## src/rtl/axi4lite_pc_monitor.sv

```systemverilog
// Passive AXI4-Lite protocol monitor: tracks outstanding transfers, checks handshake
// stability, response legality and VALID wait timeouts, and reports sticky error flags.
module axi4lite_pc_monitor #(
    parameter int DATA_WIDTH   = 32,
    parameter int ADDR_WIDTH   = 32,
    parameter int MAXWBURSTS   = 4,
    parameter int MAXRBURSTS   = 4,
    parameter int MAXWAITS     = 16,
    parameter int RecMaxWaitOn = 1
) (
    input  logic                    ACLK,
    input  logic                    ARESETn,
    input  logic [ADDR_WIDTH-1:0]   AWADDR,
    input  logic [2:0]              AWPROT,
    input  logic                    AWVALID,
    input  logic                    AWREADY,
    input  logic [DATA_WIDTH-1:0]   WDATA,
    input  logic [DATA_WIDTH/8-1:0] WSTRB,
    input  logic                    WVALID,
    input  logic                    WREADY,
    input  logic [1:0]              BRESP,
    input  logic                    BVALID,
    input  logic                    BREADY,
    input  logic [ADDR_WIDTH-1:0]   ARADDR,
    input  logic [2:0]              ARPROT,
    input  logic                    ARVALID,
    input  logic                    ARREADY,
    input  logic [DATA_WIDTH-1:0]   RDATA,
    input  logic [1:0]              RRESP,
    input  logic                    RVALID,
    input  logic                    RREADY,
    input  logic                    err_clear,
    output logic [11:0]             err_flags,
    output logic                    err_any,
    output logic [3:0]              first_err,
    output logic                    first_err_vld,
    output logic [7:0]              wr_outstanding,
    output logic [7:0]              rd_outstanding
);

    localparam int NCH    = 5;
    localparam int WAIT_W = $clog2(MAXWAITS + 1);
    localparam logic [WAIT_W-1:0] WAIT_MAX  = WAIT_W'(MAXWAITS);
    localparam logic [WAIT_W-1:0] WAIT_LAST = WAIT_W'(MAXWAITS - 1);
    localparam logic [WAIT_W-1:0] WAIT_ONE  = WAIT_W'(1);
    localparam logic [8:0]        WMAX      = 9'(MAXWBURSTS);
    localparam logic [8:0]        RMAX      = 9'(MAXRBURSTS);

    if (!(DATA_WIDTH == 32 || DATA_WIDTH == 64)) begin : g_bad_data_width
        $error("axi4lite_pc_monitor: DATA_WIDTH must be 32 or 64");
    end
    if (MAXWAITS < 1) begin : g_bad_maxwaits
        $error("axi4lite_pc_monitor: MAXWAITS must be at least 1");
    end
    if (MAXWBURSTS < 1 || MAXWBURSTS > 255 || MAXRBURSTS < 1 || MAXRBURSTS > 255) begin : g_bad_bursts
        $error("axi4lite_pc_monitor: MAXWBURSTS/MAXRBURSTS must be in 1..255");
    end

    // Saturating up/down step; simultaneous inc and dec cancel out.
    function automatic logic [8:0] cnt_step(input logic [8:0] cnt, input logic inc,
                                            input logic dec, input logic [8:0] max);
        logic [8:0] nxt;
        nxt = cnt;
        if (inc && !dec) begin
            if (cnt < max) nxt = cnt + 9'd1;
            else           nxt = cnt;
        end else if (dec && !inc) begin
            if (cnt != 9'd0) nxt = cnt - 9'd1;
            else             nxt = cnt;
        end else begin
            nxt = cnt;
        end
        return nxt;
    endfunction

    function automatic logic [3:0] lowest_idx(input logic [11:0] v);
        logic [3:0] idx;
        idx = 4'd0;
        for (int i = 11; i >= 0; i--) begin
            if (v[i]) idx = 4'(i);
        end
        return idx;
    endfunction

    function automatic logic [7:0] sat8(input logic [8:0] v);
        return v[8] ? 8'hFF : v[7:0];
    endfunction

    logic [NCH-1:0] valid_s, ready_s, changed_s, stab_err_s, to_s;
    logic aw_hs_s, w_hs_s, b_hs_s, ar_hs_s, r_hs_s;
    logic aw_ovf_s, w_ovf_s, ar_ovf_s;
    logic [11:0] err_now_s;

    logic [ADDR_WIDTH+2:0]           aw_pay_s, ar_pay_s, aw_pay_q, ar_pay_q;
    logic [DATA_WIDTH+DATA_WIDTH/8-1:0] w_pay_s, w_pay_q;
    logic [1:0]                      b_pay_q;
    logic [DATA_WIDTH+1:0]           r_pay_s, r_pay_q;
    logic [NCH-1:0]                  stall_q;
    logic [NCH-1:0][WAIT_W-1:0]      wait_q, wait_d;

    logic [8:0]  aw_cnt_q, aw_cnt_d, w_cnt_q, w_cnt_d, ar_cnt_q, ar_cnt_d;
    logic [8:0]  wr_min_s;
    logic [11:0] err_flags_q, err_flags_d;
    logic [3:0]  first_err_q, first_err_d;
    logic        first_vld_q, first_vld_d;
    logic        err_any_q;
    logic [7:0]  wr_out_q, rd_out_q;

    assign valid_s  = {RVALID, BVALID, ARVALID, WVALID, AWVALID};
    assign ready_s  = {RREADY, BREADY, ARREADY, WREADY, AWREADY};
    assign aw_hs_s  = AWVALID & AWREADY;
    assign w_hs_s   = WVALID & WREADY;
    assign b_hs_s   = BVALID & BREADY;
    assign ar_hs_s  = ARVALID & ARREADY;
    assign r_hs_s   = RVALID & RREADY;
    assign aw_pay_s = {AWADDR, AWPROT};
    assign w_pay_s  = {WDATA, WSTRB};
    assign ar_pay_s = {ARADDR, ARPROT};
    assign r_pay_s  = {RDATA, RRESP};

    // Stability, wait-timeout and counter next-state evaluation.
    always_comb begin
        changed_s[0] = (aw_pay_s != aw_pay_q);
        changed_s[1] = (w_pay_s != w_pay_q);
        changed_s[2] = (ar_pay_s != ar_pay_q);
        changed_s[3] = (BRESP != b_pay_q);
        changed_s[4] = (r_pay_s != r_pay_q);
        stab_err_s   = stall_q & (~valid_s | changed_s);
        wait_d       = wait_q;
        to_s         = {NCH{1'b0}};
        for (int c = 0; c < NCH; c++) begin
            if (valid_s[c] && !ready_s[c]) begin
                if (wait_q[c] == WAIT_MAX) wait_d[c] = wait_q[c];
                else                       wait_d[c] = wait_q[c] + WAIT_ONE;
                to_s[c] = (wait_q[c] == WAIT_LAST);
            end else begin
                wait_d[c] = {WAIT_W{1'b0}};
                to_s[c]   = 1'b0;
            end
        end
        aw_ovf_s = aw_hs_s & ~b_hs_s & (aw_cnt_q >= WMAX);
        w_ovf_s  = w_hs_s & ~b_hs_s & (w_cnt_q >= WMAX);
        ar_ovf_s = ar_hs_s & ~r_hs_s & (ar_cnt_q >= RMAX);
        aw_cnt_d = cnt_step(aw_cnt_q, aw_hs_s, b_hs_s, WMAX);
        w_cnt_d  = cnt_step(w_cnt_q, w_hs_s, b_hs_s, WMAX);
        ar_cnt_d = cnt_step(ar_cnt_q, ar_hs_s, r_hs_s, RMAX);
        wr_min_s = (aw_cnt_d < w_cnt_d) ? aw_cnt_d : w_cnt_d;
    end

    // Per-rule error detection and sticky capture with err_clear priority to new errors.
    always_comb begin
        err_now_s[4:0] = stab_err_s;
        err_now_s[5]   = BVALID & (BRESP == 2'b01);
        err_now_s[6]   = RVALID & (RRESP == 2'b01);
        err_now_s[7]   = BVALID & ((aw_cnt_q == 9'd0) | (w_cnt_q == 9'd0));
        err_now_s[8]   = RVALID & (ar_cnt_q == 9'd0);
        err_now_s[9]   = aw_ovf_s | w_ovf_s;
        err_now_s[10]  = ar_ovf_s;
        err_now_s[11]  = (RecMaxWaitOn != 0) ? (|to_s) : 1'b0;
        if (err_clear) begin
            err_flags_d = err_now_s;
            first_vld_d = |err_now_s;
            first_err_d = lowest_idx(err_now_s);
        end else if (!first_vld_q && (|err_now_s)) begin
            err_flags_d = err_flags_q | err_now_s;
            first_vld_d = 1'b1;
            first_err_d = lowest_idx(err_now_s);
        end else begin
            err_flags_d = err_flags_q | err_now_s;
            first_vld_d = first_vld_q;
            first_err_d = first_err_q;
        end
    end

    // History, counters and registered outputs.
    always_ff @(posedge ACLK or negedge ARESETn) begin
        if (!ARESETn) begin
            aw_pay_q    <= '0;
            w_pay_q     <= '0;
            ar_pay_q    <= '0;
            b_pay_q     <= 2'b00;
            r_pay_q     <= '0;
            stall_q     <= {NCH{1'b0}};
            wait_q      <= '0;
            aw_cnt_q    <= 9'd0;
            w_cnt_q     <= 9'd0;
            ar_cnt_q    <= 9'd0;
            err_flags_q <= 12'h000;
            first_err_q <= 4'd0;
            first_vld_q <= 1'b0;
            err_any_q   <= 1'b0;
            wr_out_q    <= 8'd0;
            rd_out_q    <= 8'd0;
        end else begin
            aw_pay_q    <= aw_pay_s;
            w_pay_q     <= w_pay_s;
            ar_pay_q    <= ar_pay_s;
            b_pay_q     <= BRESP;
            r_pay_q     <= r_pay_s;
            stall_q     <= valid_s & ~ready_s;
            wait_q      <= wait_d;
            aw_cnt_q    <= aw_cnt_d;
            w_cnt_q     <= w_cnt_d;
            ar_cnt_q    <= ar_cnt_d;
            err_flags_q <= err_flags_d;
            first_err_q <= first_err_d;
            first_vld_q <= first_vld_d;
            err_any_q   <= |err_flags_d;
            wr_out_q    <= sat8(wr_min_s);
            rd_out_q    <= sat8(ar_cnt_d);
        end
    end

    assign err_flags      = err_flags_q;
    assign err_any        = err_any_q;
    assign first_err      = first_err_q;
    assign first_err_vld  = first_vld_q;
    assign wr_outstanding = wr_out_q;
    assign rd_outstanding = rd_out_q;

endmodule
```

## config.mk

```make
export PLATFORM = ihp-sg13g2
export DESIGN_NAME = axi4lite_pc_monitor
export DESIGN_NICKNAME = d
export VERILOG_FILES = /design/src/rtl/axi4lite_pc_monitor.sv
export SDC_FILE = /design/constraint.sdc
export NUM_CORES = 1
export LEC_CHECK = 0
export BUFFER_PORTS_ARGS = -buffer_cell sg13g2_buf_2
export CORE_MARGIN = 20
export CORE_UTILIZATION = 55
export DETAILED_ROUTE_END_ITERATION = 12
export HOLD_SLACK_MARGIN = 0.05
export PLACE_DENSITY = 0.78
export SYNTH_ARGS = -nofsm -noshare
export SYNTH_HDL_FRONTEND = slang
export SYNTH_SLANG_ARGS = --single-unit
```

## constraint.sdc

```tcl
create_clock -name ACLK -period 2.1 [get_ports ACLK]
set_input_delay 0.42 -clock ACLK [delete_from_list [all_inputs] [get_ports ACLK]]
set_output_delay 0.42 -clock ACLK [all_outputs]
set_load 0.01 [all_outputs]
```

==> results.md, run 1 <==
- P per Cell Area: 525 nW/um2
- Hold EP: ar_pay_q[0]$_DFF_PN0_
- Area grow syn2layout: 20.9%
- Min-Delay Path Depth: 1
- WL Metal3: 14300 um
- Max VDD drop: 5.72 mV
- MaxCap Viol Count: 0
- Largest net degree at the start of global routing: 9
- Crit share post-route: 0.890
- Fill count: 1420
- PortBufs: 188
- Drt pass-1 iters: 4
- Dpl ws: 0.00761 ns
- Rows: 47
- I/O Pins: 189
- Cells after synthesis: 816
- Worst-path clk slew: 0.03 ns
- Commonest cells after routing, fill and taps aside: 233 x dfrbpq_1, 191 x buf_2, 98 x xnor2_1, 63 x buf_1, 62 x xor2_1
- Measured slew at the worst slew-check pin: 0.307 ns
- Leak Pwr: 812 nW
- Core area: 32000 um2
- Avg WL per Cell: 28.8 um
- Clock H-tree levels: 3
- 1st-iter DRT viols: 214
- CP endpoint kind: register
- Register-to-Register Setup Slack: 0.23 ns
- Worst Skew: 0.00928 ns
- Post-synth cell types: 35
- Status: finished clean
- Multi-input logic area: 6040 um2
- Final Setup Violations: 0
- N_taps: 0
- Worst EP required: 2.26 ns
- R2r endpoint: wr_outstanding[7]$_DFF_PN0_
- Most common cell after layout, fill and taps aside: dfrbpq_1
- Hold slack: 0.234 ns
- Slew Limit Fails: 0
- CP max FO: 8
- Min-delay src: ARPROT[0]
- Number of global-route vias before repair: 7286
- Register area share after synthesis: 0.638
- FMAX: 535 MHz
- Setup TNS: 0 ns
- Clock buffer depth: 3
- Post-CTS Hold Buffers: 0
- RSZ-0062 raised after global routing: false
- Max-fanout violation count: 0
- Syn nets: 971
- Initial Util: 0.560
- Sink Count: 233
- GRT overflow: 0
- Worst min path class: input pin to register
- Postcts setup bufs: 0
- Nets@finish: 1250
- Final HPWL DP: 25200 um
- Storage cell area: 11400 um2
- Synth Warn #: 1
- First-pass GRT wire length: 49200 um
- Clk root buf: buf_8
- Detail Route Antenna Nets: 0
- PostCTS Resize Cnt: 0
- Reg-to-reg startpoint: aw_cnt_q[4]$_DFF_PN0_
- #FFs+latches synth: 233
- Tmin final: 1.87 ns
- Vias: 6667
- Final hold vios: 0
- Critical path data arrival time: 2.03 ns
- Routability congestion estimate: 0.548
- Skew-Pair Late Insertion Delay: 0.29 ns
- Crit path kind: register to register
- Vias per cell: 6.08
- Initial antenna violation count: 0
- CTS buffer count: 39
- Diodes inserted: 0
- Share of cells above drive strength 1: 0.232
- Detailed Route WL: 31600 um
- Die area: 48600 um2
- Fin worst setup slack: 0.232 ns
- CTS tree: done
- Wl on Metal2: 16800 um
- FF-to-FF path depth: 10
- Metal4 WL: 358 um
- Cell Area, Synth: 17900 um2
- Slew HR: 0.878
- CP startpoint kind: register
- Residual DRC count: 0
- Die width: 220 um
- Avg Cell Area, Syn: 21.9 um2
- Total global-route track usage: 0.0871
- Die Y: 220 um
==> critical path: stages, from the launching register on <==
cell and delay (ns):
dfrbpq_1 0.22, nor3_2 0.20, nand4_1 0.31, o21ai_1 0.21
nand2b_1 0.14, nand4_1 0.15, nand4_1 0.08, buf_1 0.09
a21oi_2 0.08, nor3_1 0.18, o21ai_1 0.08
==> Yosys cell counts <==
library cell  count  area share
or2_1             5      0.0025
nor4_2            4      0.0049
and3_1            5      0.0035
nor2_1           35       0.014
nor2b_1          13      0.0066
and2_1           12      0.0061
mux2_1           10       0.010
a221oi_1          3      0.0024
nand2_1          25       0.010
a21oi_1          22       0.011
mux2_2            2      0.0022
nor3_1           35       0.018
nand2_2           1     0.00061
or3_1             3      0.0021
or4_1             4      0.0032
and4_1            4      0.0032
a21oi_2           8      0.0065
dfrbpq_1        233        0.64
o21ai_1          41       0.021
buf_8             3      0.0040
nand3_1          18      0.0091
nor4_1           31       0.019
inv_1            38       0.012
nor3_2            1     0.00091
xor2_1           62       0.050
nand4_1          33       0.020
a21o_2            2      0.0016
a22oi_1           5      0.0030
a21o_1           15       0.011
buf_1             8      0.0032
nand3b_1          4      0.0028
nand2b_1         25       0.013
xnor2_1          98       0.079
buf_2             3      0.0015
buf_4             5      0.0041
==> layout make-up <==
cell class | instances | share of cell area
Sequential cell | 233 | 0.527
Multi-Input combinational cell | 526 | 0.279
Timing Repair Buffer | 257 | 0.104
Clock inverter | 1 | 0.000252
Inverter | 38 | 0.00956
Clock buffer | 42 | 0.0790
==> cell families (layout without fill, tap and decap cells) <==
family,count (synthesis),after routing,synth area share
AO/OA/AOI/OAI,96,96,0.0562
buffers and inverters,57,338,0.0243
flip-flops,233,233,0.638
multiplexers,12,12,0.0124
AND/OR/NAND/NOR,258,258,0.139
XOR/XNOR,160,160,0.130
==> registers in the layout (all words and copies together), names as in the netlist, 2 cells and up <==
name and cells:
aw_cnt_q 9, stall_q 5, wr_outstanding 8, rd_outstanding 8, r_pay_q 34, aw_pay_q 35, first_err 4, wait_q 25
w_pay_q 36, err_flags 12, b_pay_q 2, ar_pay_q 35, w_cnt_q 9, ar_cnt_q 9
==> worst max path at each step <==
stage	startpoint	end	slack, ns	cells past startpoint
after floorplan	WREADY	wr_outstanding[3]$_DFF_PN0_	0.36	12
after global placement	WDATA[4]	first_err[2]$_DFFE_PN0P_	0.05	10
after detailed placement	WDATA[4]	first_err[0]$_DFFE_PN0P_	0.008	10
after CTS	aw_cnt_q[2]$_DFF_PN0_	wr_outstanding[0]$_DFF_PN0_	0.27	9
after global routing	aw_cnt_q[2]$_DFF_PN0_	wr_outstanding[0]$_DFF_PN0_	0.11	9
final	aw_cnt_q[4]$_DFF_PN0_	wr_outstanding[7]$_DFF_PN0_	0.23	10
==> metal layers <==
layer   part of all wire  GRT usage  vias up
Metal2              0.53      0.211     3018
Metal4             0.011          0        4
Metal3              0.45      0.145       91
Metal1                 -          -     3554
Metal5            0.0014          0        -
==> through the flow <==
step           instance area (um2)  std cells   util  power (mW)
5_1_grt                      21600       1097  0.677        11.7
2_1_floorplan                17900        816      -        7.09
6_report                     21600       1097  0.677        11.4
3_3_place_gp                 19900       1054  0.623        7.53
3_5_place_dp                 19900       1054  0.623        7.55
4_1_cts                      21600       1097  0.677        11.4
==> power breakdown <==
part	internal [mW]	total, mW	switching (mW)
Sequential	6.35	6.52	0.169
Clock	2.59	3.86	1.27
Combinational	0.471	0.989	0.518
Note: power is estimated with default switching activity, not from simulation.
==> run 2, diff against run 1 <==
CTS_BUF_LIST = sg13g2_buf_16   (was not set)
==> run 2 against run 1 <==
Global-route usage is essentially flat; routed wire length is 0.58% higher; via count hardly changed; critical path depth shrank 1; maximum frequency rose by 0.91%; cell area grew 0.91%; critical path type unchanged; critical endpoint is now wr_outstanding[0]$_DFF_PN0_; largest cell class unchanged; largest power group unchanged.
==> results.md, run 2 (same netlist as run 1, synthesis figures left out) <==
- R2r endpoint: wr_outstanding[0]$_DFF_PN0_
- Skew-Pair Late Insertion Delay: 0.25 ns (-0.04 ns)
- WL Metal3: 14400 um (+0.63%)
- Hold slack: 0.266 ns (+0.0321 ns)
- Largest register by flop count: w_pay_q
- Die area: 48600 um2 (unchanged)
- Residual DRC count: 0 (unchanged)
- Routability congestion estimate: 0.548 (unchanged)
- Nets@finish: 1250 (unchanged)
- Fin worst setup slack: 0.249 ns (+0.0169 ns)
- Worst min path class: input pin to register
- FF-to-FF path depth: 9 (-1)
- Fill count: 1399 (-1.5%)
- Register-to-Register Setup Slack: 0.25 ns (+0.02 ns)
- Rows: 47 (unchanged)
- Sequential power share: 0.555 (-0.019)
- Wl on Metal2: 16900 um (+0.81%)
- Final hold vios: 0 (unchanged)
- Clk root buf: buf_16
- Crit. Startpoint: aw_cnt_q[2]$_DFF_PN0_
- Post-CTS Hold Buffers: 0 (unchanged)
- 1st-iter DRT viols: 217 (+1.4%)
- Share of cells above drive strength 1: 0.232 (unchanged)
- Internal Power: 9.73 mW (+3.4%)
- Crit path kind: register to register
- Vias per cell: 6.08 (about the same)
- PortBufs: 188 (unchanged)
- Area grow syn2layout: 22.0%
- Final HPWL DP: 25200 um (unchanged)
- Tmin final: 1.85 ns (-0.0169 ns)
- Max VDD drop: 6.39 mV (+12%)
- Switching Fraction: 0.171 (-0.000434)
- Detailed Route WL: 31700 um (+0.58%)
- Comb pwr share: 0.084 (-0.003)
- Final Setup Violations: 0 (unchanged)
- Slew Limit Fails: 0 (unchanged)
- Status: finished clean
- CTS tree: done
- CP endpoint: wr_outstanding[0]$_DFF_PN0_
- Crit share post-route: 0.882 (-0.00805)
- Measured slew at the worst slew-check pin: 0.300 ns (-0.00716 ns)
- CTS buffer count: 39 (unchanged)
- GRT overflow: 0 (unchanged)
- Final std cells w/o fill: 1097 (unchanged)
- Vias: 6670 (+0.045%)
- Core area: 32000 um2 (unchanged)
- Diodes inserted: 0 (unchanged)
- Clock buffer depth: 3 (unchanged)
- Net Sw Power: 2.01 mW (+3.0%)
- Total power: 11.7 mW (+3.3%)
- Detail Route Antenna Nets: 0 (unchanged)
- First-pass GRT wire length: 49300 um (+0.23%)
- Top flop regs: w_pay_q (36), ar_pay_q (35), aw_pay_q (35)
- Final Cell Area: 21800 um2 (+0.91%)
- Sink Count: 233 (unchanged)
- Largest net degree at the start of global routing: 9 (unchanged)
- Max-fanout violation count: 0 (unchanged)
- Reg-to-reg startpoint: aw_cnt_q[2]$_DFF_PN0_
- Initial Util: 0.560 (unchanged)
- Final Util: 0.683 (+0.00613)
- Inst Count DP: 1054 (unchanged)
- Clock share of power: 0.360 (+0.021)
- P per Cell Area: 538 nW/um2 (+2.4%)
- Worst EP required: 2.21 ns (-0.05 ns)
- Initial antenna violation count: 0 (unchanged)
- MaxCap Viol Count: 0 (unchanged)
- I/O Pins: 189 (unchanged)
- CP startpoint kind: register
- FMAX: 540 MHz (+0.91%)
- Drt pass-1 iters: 4 (unchanged)
- Die width: 220 um (unchanged)
- Leak Pwr: 808 nW (-0.55%)
- Metal4 WL: 356 um (-0.56%)
- Largest register FFs: 36 (unchanged)
- PostCTS Resize Cnt: 0 (unchanged)
- Avg WL per Cell: 28.9 um (+0.58%)
- Postcts setup bufs: 0 (unchanged)
- Worst-path clk slew: 0.02 ns (about the same)
- Dpl ws: 0.00761 ns (unchanged)
- N_taps: 0 (unchanged)
- RSZ-0062 raised after global routing: false
- Worst Skew: 0.00871 ns (-0.000568 ns)
- Critical path data arrival time: 1.96 ns (-0.07 ns)
- Slew HR: 0.880 (+0.00286)
- Most common cell after layout, fill and taps aside: dfrbpq_1
- Setup TNS: 0 ns (unchanged)
- Clock H-tree levels: 3 (unchanged)
- CP max FO: 8 (unchanged)
- Number of global-route vias before repair: 7281 (-0.069%)
- DP Area: 19900 um2 (unchanged)
- CP endpoint kind: register
- Total global-route track usage: 0.0873 (+0.000181)
- Die Y: 220 um (unchanged)
- Commonest cells after routing, fill and taps aside: 233 x dfrbpq_1, 191 x buf_2, 98 x xnor2_1, 63 x buf_1, 62 x xor2_1
-- run 2: changes by cell type in the layout (fill, tap and decap cells not counted) --
cell,previous run,this run
buf_8,12,3
buf_16,33,42
-- run 2: cell type report --
class	instances	area (um2)	share of cell area
repair buffers	257	2260	0.104
flip-flops and latches	233	11400	0.523
inverters	38	207	0.00947
clock buffers	42	1910	0.0872
clock inverters	1	5.44	0.000249
multi-input cells	526	6040	0.277
-- run 2: critical path, cell delays in order (launching register included) --
cell and delay [ns]:
dfrbpq_1 0.23, nor4_2 0.26, and4_1 0.28, a21oi_1 0.09, o21ai_1 0.22, o21ai_1 0.08
a21o_2 0.15, a21o_2 0.21, nand3_1 0.07, nand3_1 0.11
-- run 2: metal layers --
layer	GRT usage	share of wire
Metal3	0.143	0.45
Metal5	0	0
Metal4	0	0.011
Metal2	0.214	0.53
-- run 2: power groups by stage --
stage	registers [mW]	clock network, mW	logic, mW
6_report	6.52	4.23	0.992
5_1_grt	6.56	4.42	1.10
4_1_cts	6.52	4.27	0.999
3_5_place_dp	6.56	0	0.990
3_3_place_gp	6.55	0	0.972
2_1_floorplan	6.54	0	0.555
-- run 2: worst min-delay path by stage --
stage                            from                      to  slack, ns  cells past startpoint
3_3_place_gp   err_flags[0]$_DFF_PN0_  err_flags[0]$_DFF_PN0_       0.30                      2
6_report                   ARADDR[16]  ar_pay_q[19]$_DFF_PN0_       0.27                      1
2_1_floorplan   wait_q[0]$_DFFE_PN0P_   wait_q[0]$_DFFE_PN0P_       0.29                      1
4_1_cts                     RDATA[10]   r_pay_q[12]$_DFF_PN0_       0.24                      1
3_5_place_dp   err_flags[2]$_DFF_PN0_  err_flags[2]$_DFF_PN0_       0.30                      2
5_1_grt                     RDATA[12]   r_pay_q[14]$_DFF_PN0_       0.23                      1
==> run 3, diff against run 2 <==
ABC_AREA = 1   (was not set)
CORE_UTILIZATION = 56   (was 55)
PLACE_DENSITY = 0.79   (was 0.78)
clock period = 1.8 ns   (was 2.1 ns; I/O delays follow)
==> run 3 against run 2 <==
Sequential share of layout area decreased by 2.7 points; register-to-register slack lost 0.17 ns; count of clock-buffer cells in the layout did not move; critical path depth is 10 higher; routed wire length is 10% higher; global-route usage grew 0.45 points; non-clock buffer count is 7 higher; first-iteration DRC count rose by 51%; via count grew 20%; flip-flop and latch count is the same; cell area grew 5.5%; critical path type unchanged; largest cell class unchanged; highest routed layer unchanged.
==> results.md, run 3 <==
- Top cells by area, synth: dfrbpq_1 61%, nand2_1 5.0%, inv_1 4.9%
- FMAX: 581 MHz (+7.6%)
- First-pass GRT wire length: 54900 um (+11%)
- Status: finished clean
- Multi-input logic area: 6360 um2 (+5.2%)
- Cell Area, Synth: 18800 um2 (+5.3%)
- Rows: 47 (unchanged)
- Avg Cell Area, Syn: 17.0 um2 (-22%)
- Worst Path Buf+Inv: 2 (+2)
- MaxCap Viol Count: 0 (unchanged)
- 1st-iter DRT viols: 327 (+51%)
- Worst path top cell family by delay: simple AND/OR/NAND/NOR gates
- Syn nets: 1263 (+30%)
- Storage cell area: 11400 um2 (unchanged)
- Slowest-stage cell, CP: nand3_1
- Post-CTS Hold Buffers: 0 (unchanged)
- Sink Count: 233 (unchanged)
- Detailed Route WL: 34900 um (+10%)
- Cells after synthesis: 1108 (+36%)
- CP max FO: 5 (-3)
- Die width: 223 um (+1.4%)
- Critical Path, Cell by Cell: nor2_2, nand2_2, nor2b_2, nand3_1, buf_1, nor2_1, nor2_2, nor2_1, a21oi_1, nand2_2, nand2_2, nand2_2, nand2_2, nand2_2, nand2_2, nand2_2, buf_4, nand2_2, nand3_1
- Main combinational cell family by area after synthesis: simple AND/OR/NAND/NOR gates
- Largest register FFs: 36 (unchanged)
- Initial Util: 0.580 (+0.0203)
- Residual DRC count: 0 (unchanged)
- Commonest cells after routing, fill and taps aside: 233 x dfrbpq_1, 197 x buf_2, 169 x inv_1, 129 x nand2_1, 117 x nor2_1
- Die area: 49900 um2 (+2.8%)
- Ys flop type: dfrbpq_1
- Post-synth cell types: 29 (-17%)
- Worst Skew: 0.00837 ns (-0.000339 ns)
- Mux cell area share after synthesis: 0 (-0.0124)
- Final Setup Violations: 0 (unchanged)
- Compound-Gate Fraction of Synth Area: 0.0500 (-0.00614)
- Crit path kind: register to register
- Count leader, synth: dfrbpq_1
- Vias: 8026 (+20%)
- Total global-route track usage: 0.0918 (+0.00449)
- Slew Limit Fails: 0 (unchanged)
- Metal4 WL: 604 um (+70%)
- CP endpoint kind: register
- Final Cell Area: 23000 um2 (+5.5%)
- Final hold vios: 0 (unchanged)
- Vias per cell: 5.69 (-6.4%)
- DP Area: 21100 um2 (+5.8%)
- Largest net degree at the start of global routing: 9 (unchanged)
- Total power: 14.4 mW (+23%)
- PortBufs: 188 (unchanged)
- Measured slew at the worst slew-check pin: 0.245 ns (-0.0549 ns)
- Leading area contributor after synthesis: dfrbpq_1
- Drt pass-1 iters: 4 (unchanged)
- Max incr delay on CP: 0.20 ns (-0.08 ns)
- P per Cell Area: 626 nW/um2 (+16%)
- Most common cell after layout, fill and taps aside: dfrbpq_1
- Register area share after synthesis: 0.606 (-0.0320)
- Share of cells above drive strength 1: 0.223 (-0.00900)
- #FFs+latches synth: 233 (unchanged)
- Slew HR: 0.902 (+0.0219)
- Die Y: 223 um (+1.4%)
- Synth Warn #: 1 (unchanged)
- Clk root buf: buf_16
- Clock H-tree levels: 3 (unchanged)
- Routability congestion estimate: 0.562 (+2.6%)
- Worst-path clk slew: 0.02 ns (about the same)
- Crit share post-route: 0.956 (+0.0745)
- Synth top area share: 0.606 (-0.0320)
- Critical path data arrival time: 1.84 ns (-0.12 ns)
- Area grow syn2layout: 22.3%
- GRT overflow: 0 (unchanged)
- CP startpoint kind: register
- Top flop regs: w_pay_q (36), ar_pay_q (35), aw_pay_q (35)
- Tmin final: 1.72 ns (-0.130 ns)
- Final HPWL DP: 27900 um (+11%)
- Skew-Pair Late Insertion Delay: 0.25 ns (about the same)
- Simple-gate share of the synthesized area: 0.254 (+0.115)
- CTS tree: done
- Avg WL per Cell: 24.8 um (-14%)
- WL Metal3: 14800 um (+2.7%)
- Initial antenna violation count: 0 (unchanged)
- Wl on Metal2: 19500 um (+15%)
- CTS buffer count: 39 (unchanged)
- I/O Pins: 189 (unchanged)
- Critical Path Most Common Cell: nand2_2
- Fill count: 1460 (+4.4%)
- Core area: 32500 um2 (+1.6%)
- Diodes inserted: 0 (unchanged)
- PostCTS Resize Cnt: 0 (unchanged)
- N_taps: 0 (unchanged)
- Worst EP required: 1.92 ns (-0.29 ns)
- Xor/xnor share of the synthesized area: 0.0331 (-0.0967)
- Nets@finish: 1564 (+25%)
- Leak Pwr: 759 nW (-6.0%)
- Max VDD drop: 16.7 mV (+160%)
- Synth cell count leaders: 233 x dfrbpq_1, 168 x inv_1, 129 x nand2_1
- Worst min path class: input pin to register
- Largest register by flop count: w_pay_q
- Clock buffer depth: 3 (unchanged)
- Number of global-route vias before repair: 8536 (+17%)
- Max-fanout violation count: 0 (unchanged)
- Detail Route Antenna Nets: 0 (unchanged)
## run 3: metrics by stage
step	setup WS, ns	hold WS (ns)	utilization	std cells	setup TNS [ns]
finish	0.0791	0.203	0.709	1411	0
CTS	0.134	0.178	0.708	1406	0
floorplan	0.193	0.240	-	1108	0
global placement	0.0352	0.250	0.649	1363	0
global route	-0.0529	0.173	0.709	1411	-0.356
detailed placement	-0.0513	0.259	0.649	1363	-0.301
## run 3: area by class of cell
cell class                 count  area share
sequential                   233       0.496
timing repair buffer         264       0.102
multi-input combinational    693       0.276
inverter                     178      0.0438
clock buffer                  42      0.0827
clock inverter                 1    0.000236
## run 3: cells by family after synthesis
group	after synthesis
buffers and inverters	182
DFF	233
xor gates and xnor gates	43
and+or+nand+nor	555
AOI/OAI and AO/OA	95
## run 3: worst register-to-register path, delay by kind of cell (launching register included)
kind / cells / stage delay (ns)
AND/OR/NAND/NOR: 16 / 1.10
buffers and inverters: 2 / 0.23
flip-flops: 1 / 0.19
AO/OA/AOI/OAI: 1 / 0.06
## run 3: layer usage
layer,GRT usage,vias up,part of all wire
Metal1,-,4333,-
Metal3,0.143,115,0.42
Metal5,0,-,0
Metal2,0.234,3578,0.56
Metal4,0.000697,0,0.017
## run 3: final timing paths
check                                 startpoint                          end  slack, ns  cells past startpoint
setup / recovery           aw_cnt_q[7]$_DFF_PN0_  wr_outstanding[2]$_DFF_PN0_       0.08                     19
hold / removal                         RDATA[12]        r_pay_q[14]$_DFF_PN0_       0.20                      1
setup reg to reg           aw_cnt_q[7]$_DFF_PN0_  wr_outstanding[2]$_DFF_PN0_       0.08                     19
hold reg to reg            wait_q[5]$_DFFE_PN0P_        wait_q[5]$_DFFE_PN0P_       0.26                      1
max in group asynchronous                ARESETn        r_pay_q[19]$_DFF_PN0_       0.84                      4
min in group asynchronous                ARESETn        aw_cnt_q[7]$_DFF_PN0_       0.40                      1
## run 3: where the power goes
group / internal (mW) / switching (mW) / total (mW)
clock: 3.39 / 1.55 / 4.94
sequential: 7.56 / 0.199 / 7.76
combinational: 0.740 / 0.983 / 1.72
total: 11.7 / 2.73 / 14.4
## run 3: what timing repair did
| item | CTS | global route |
|---|---|---|
| setup buffers | 0 | 5 |
| endpoints found under the setup margin | 0 | 8 |
| hold endpoints to repair | 0 | 0 |
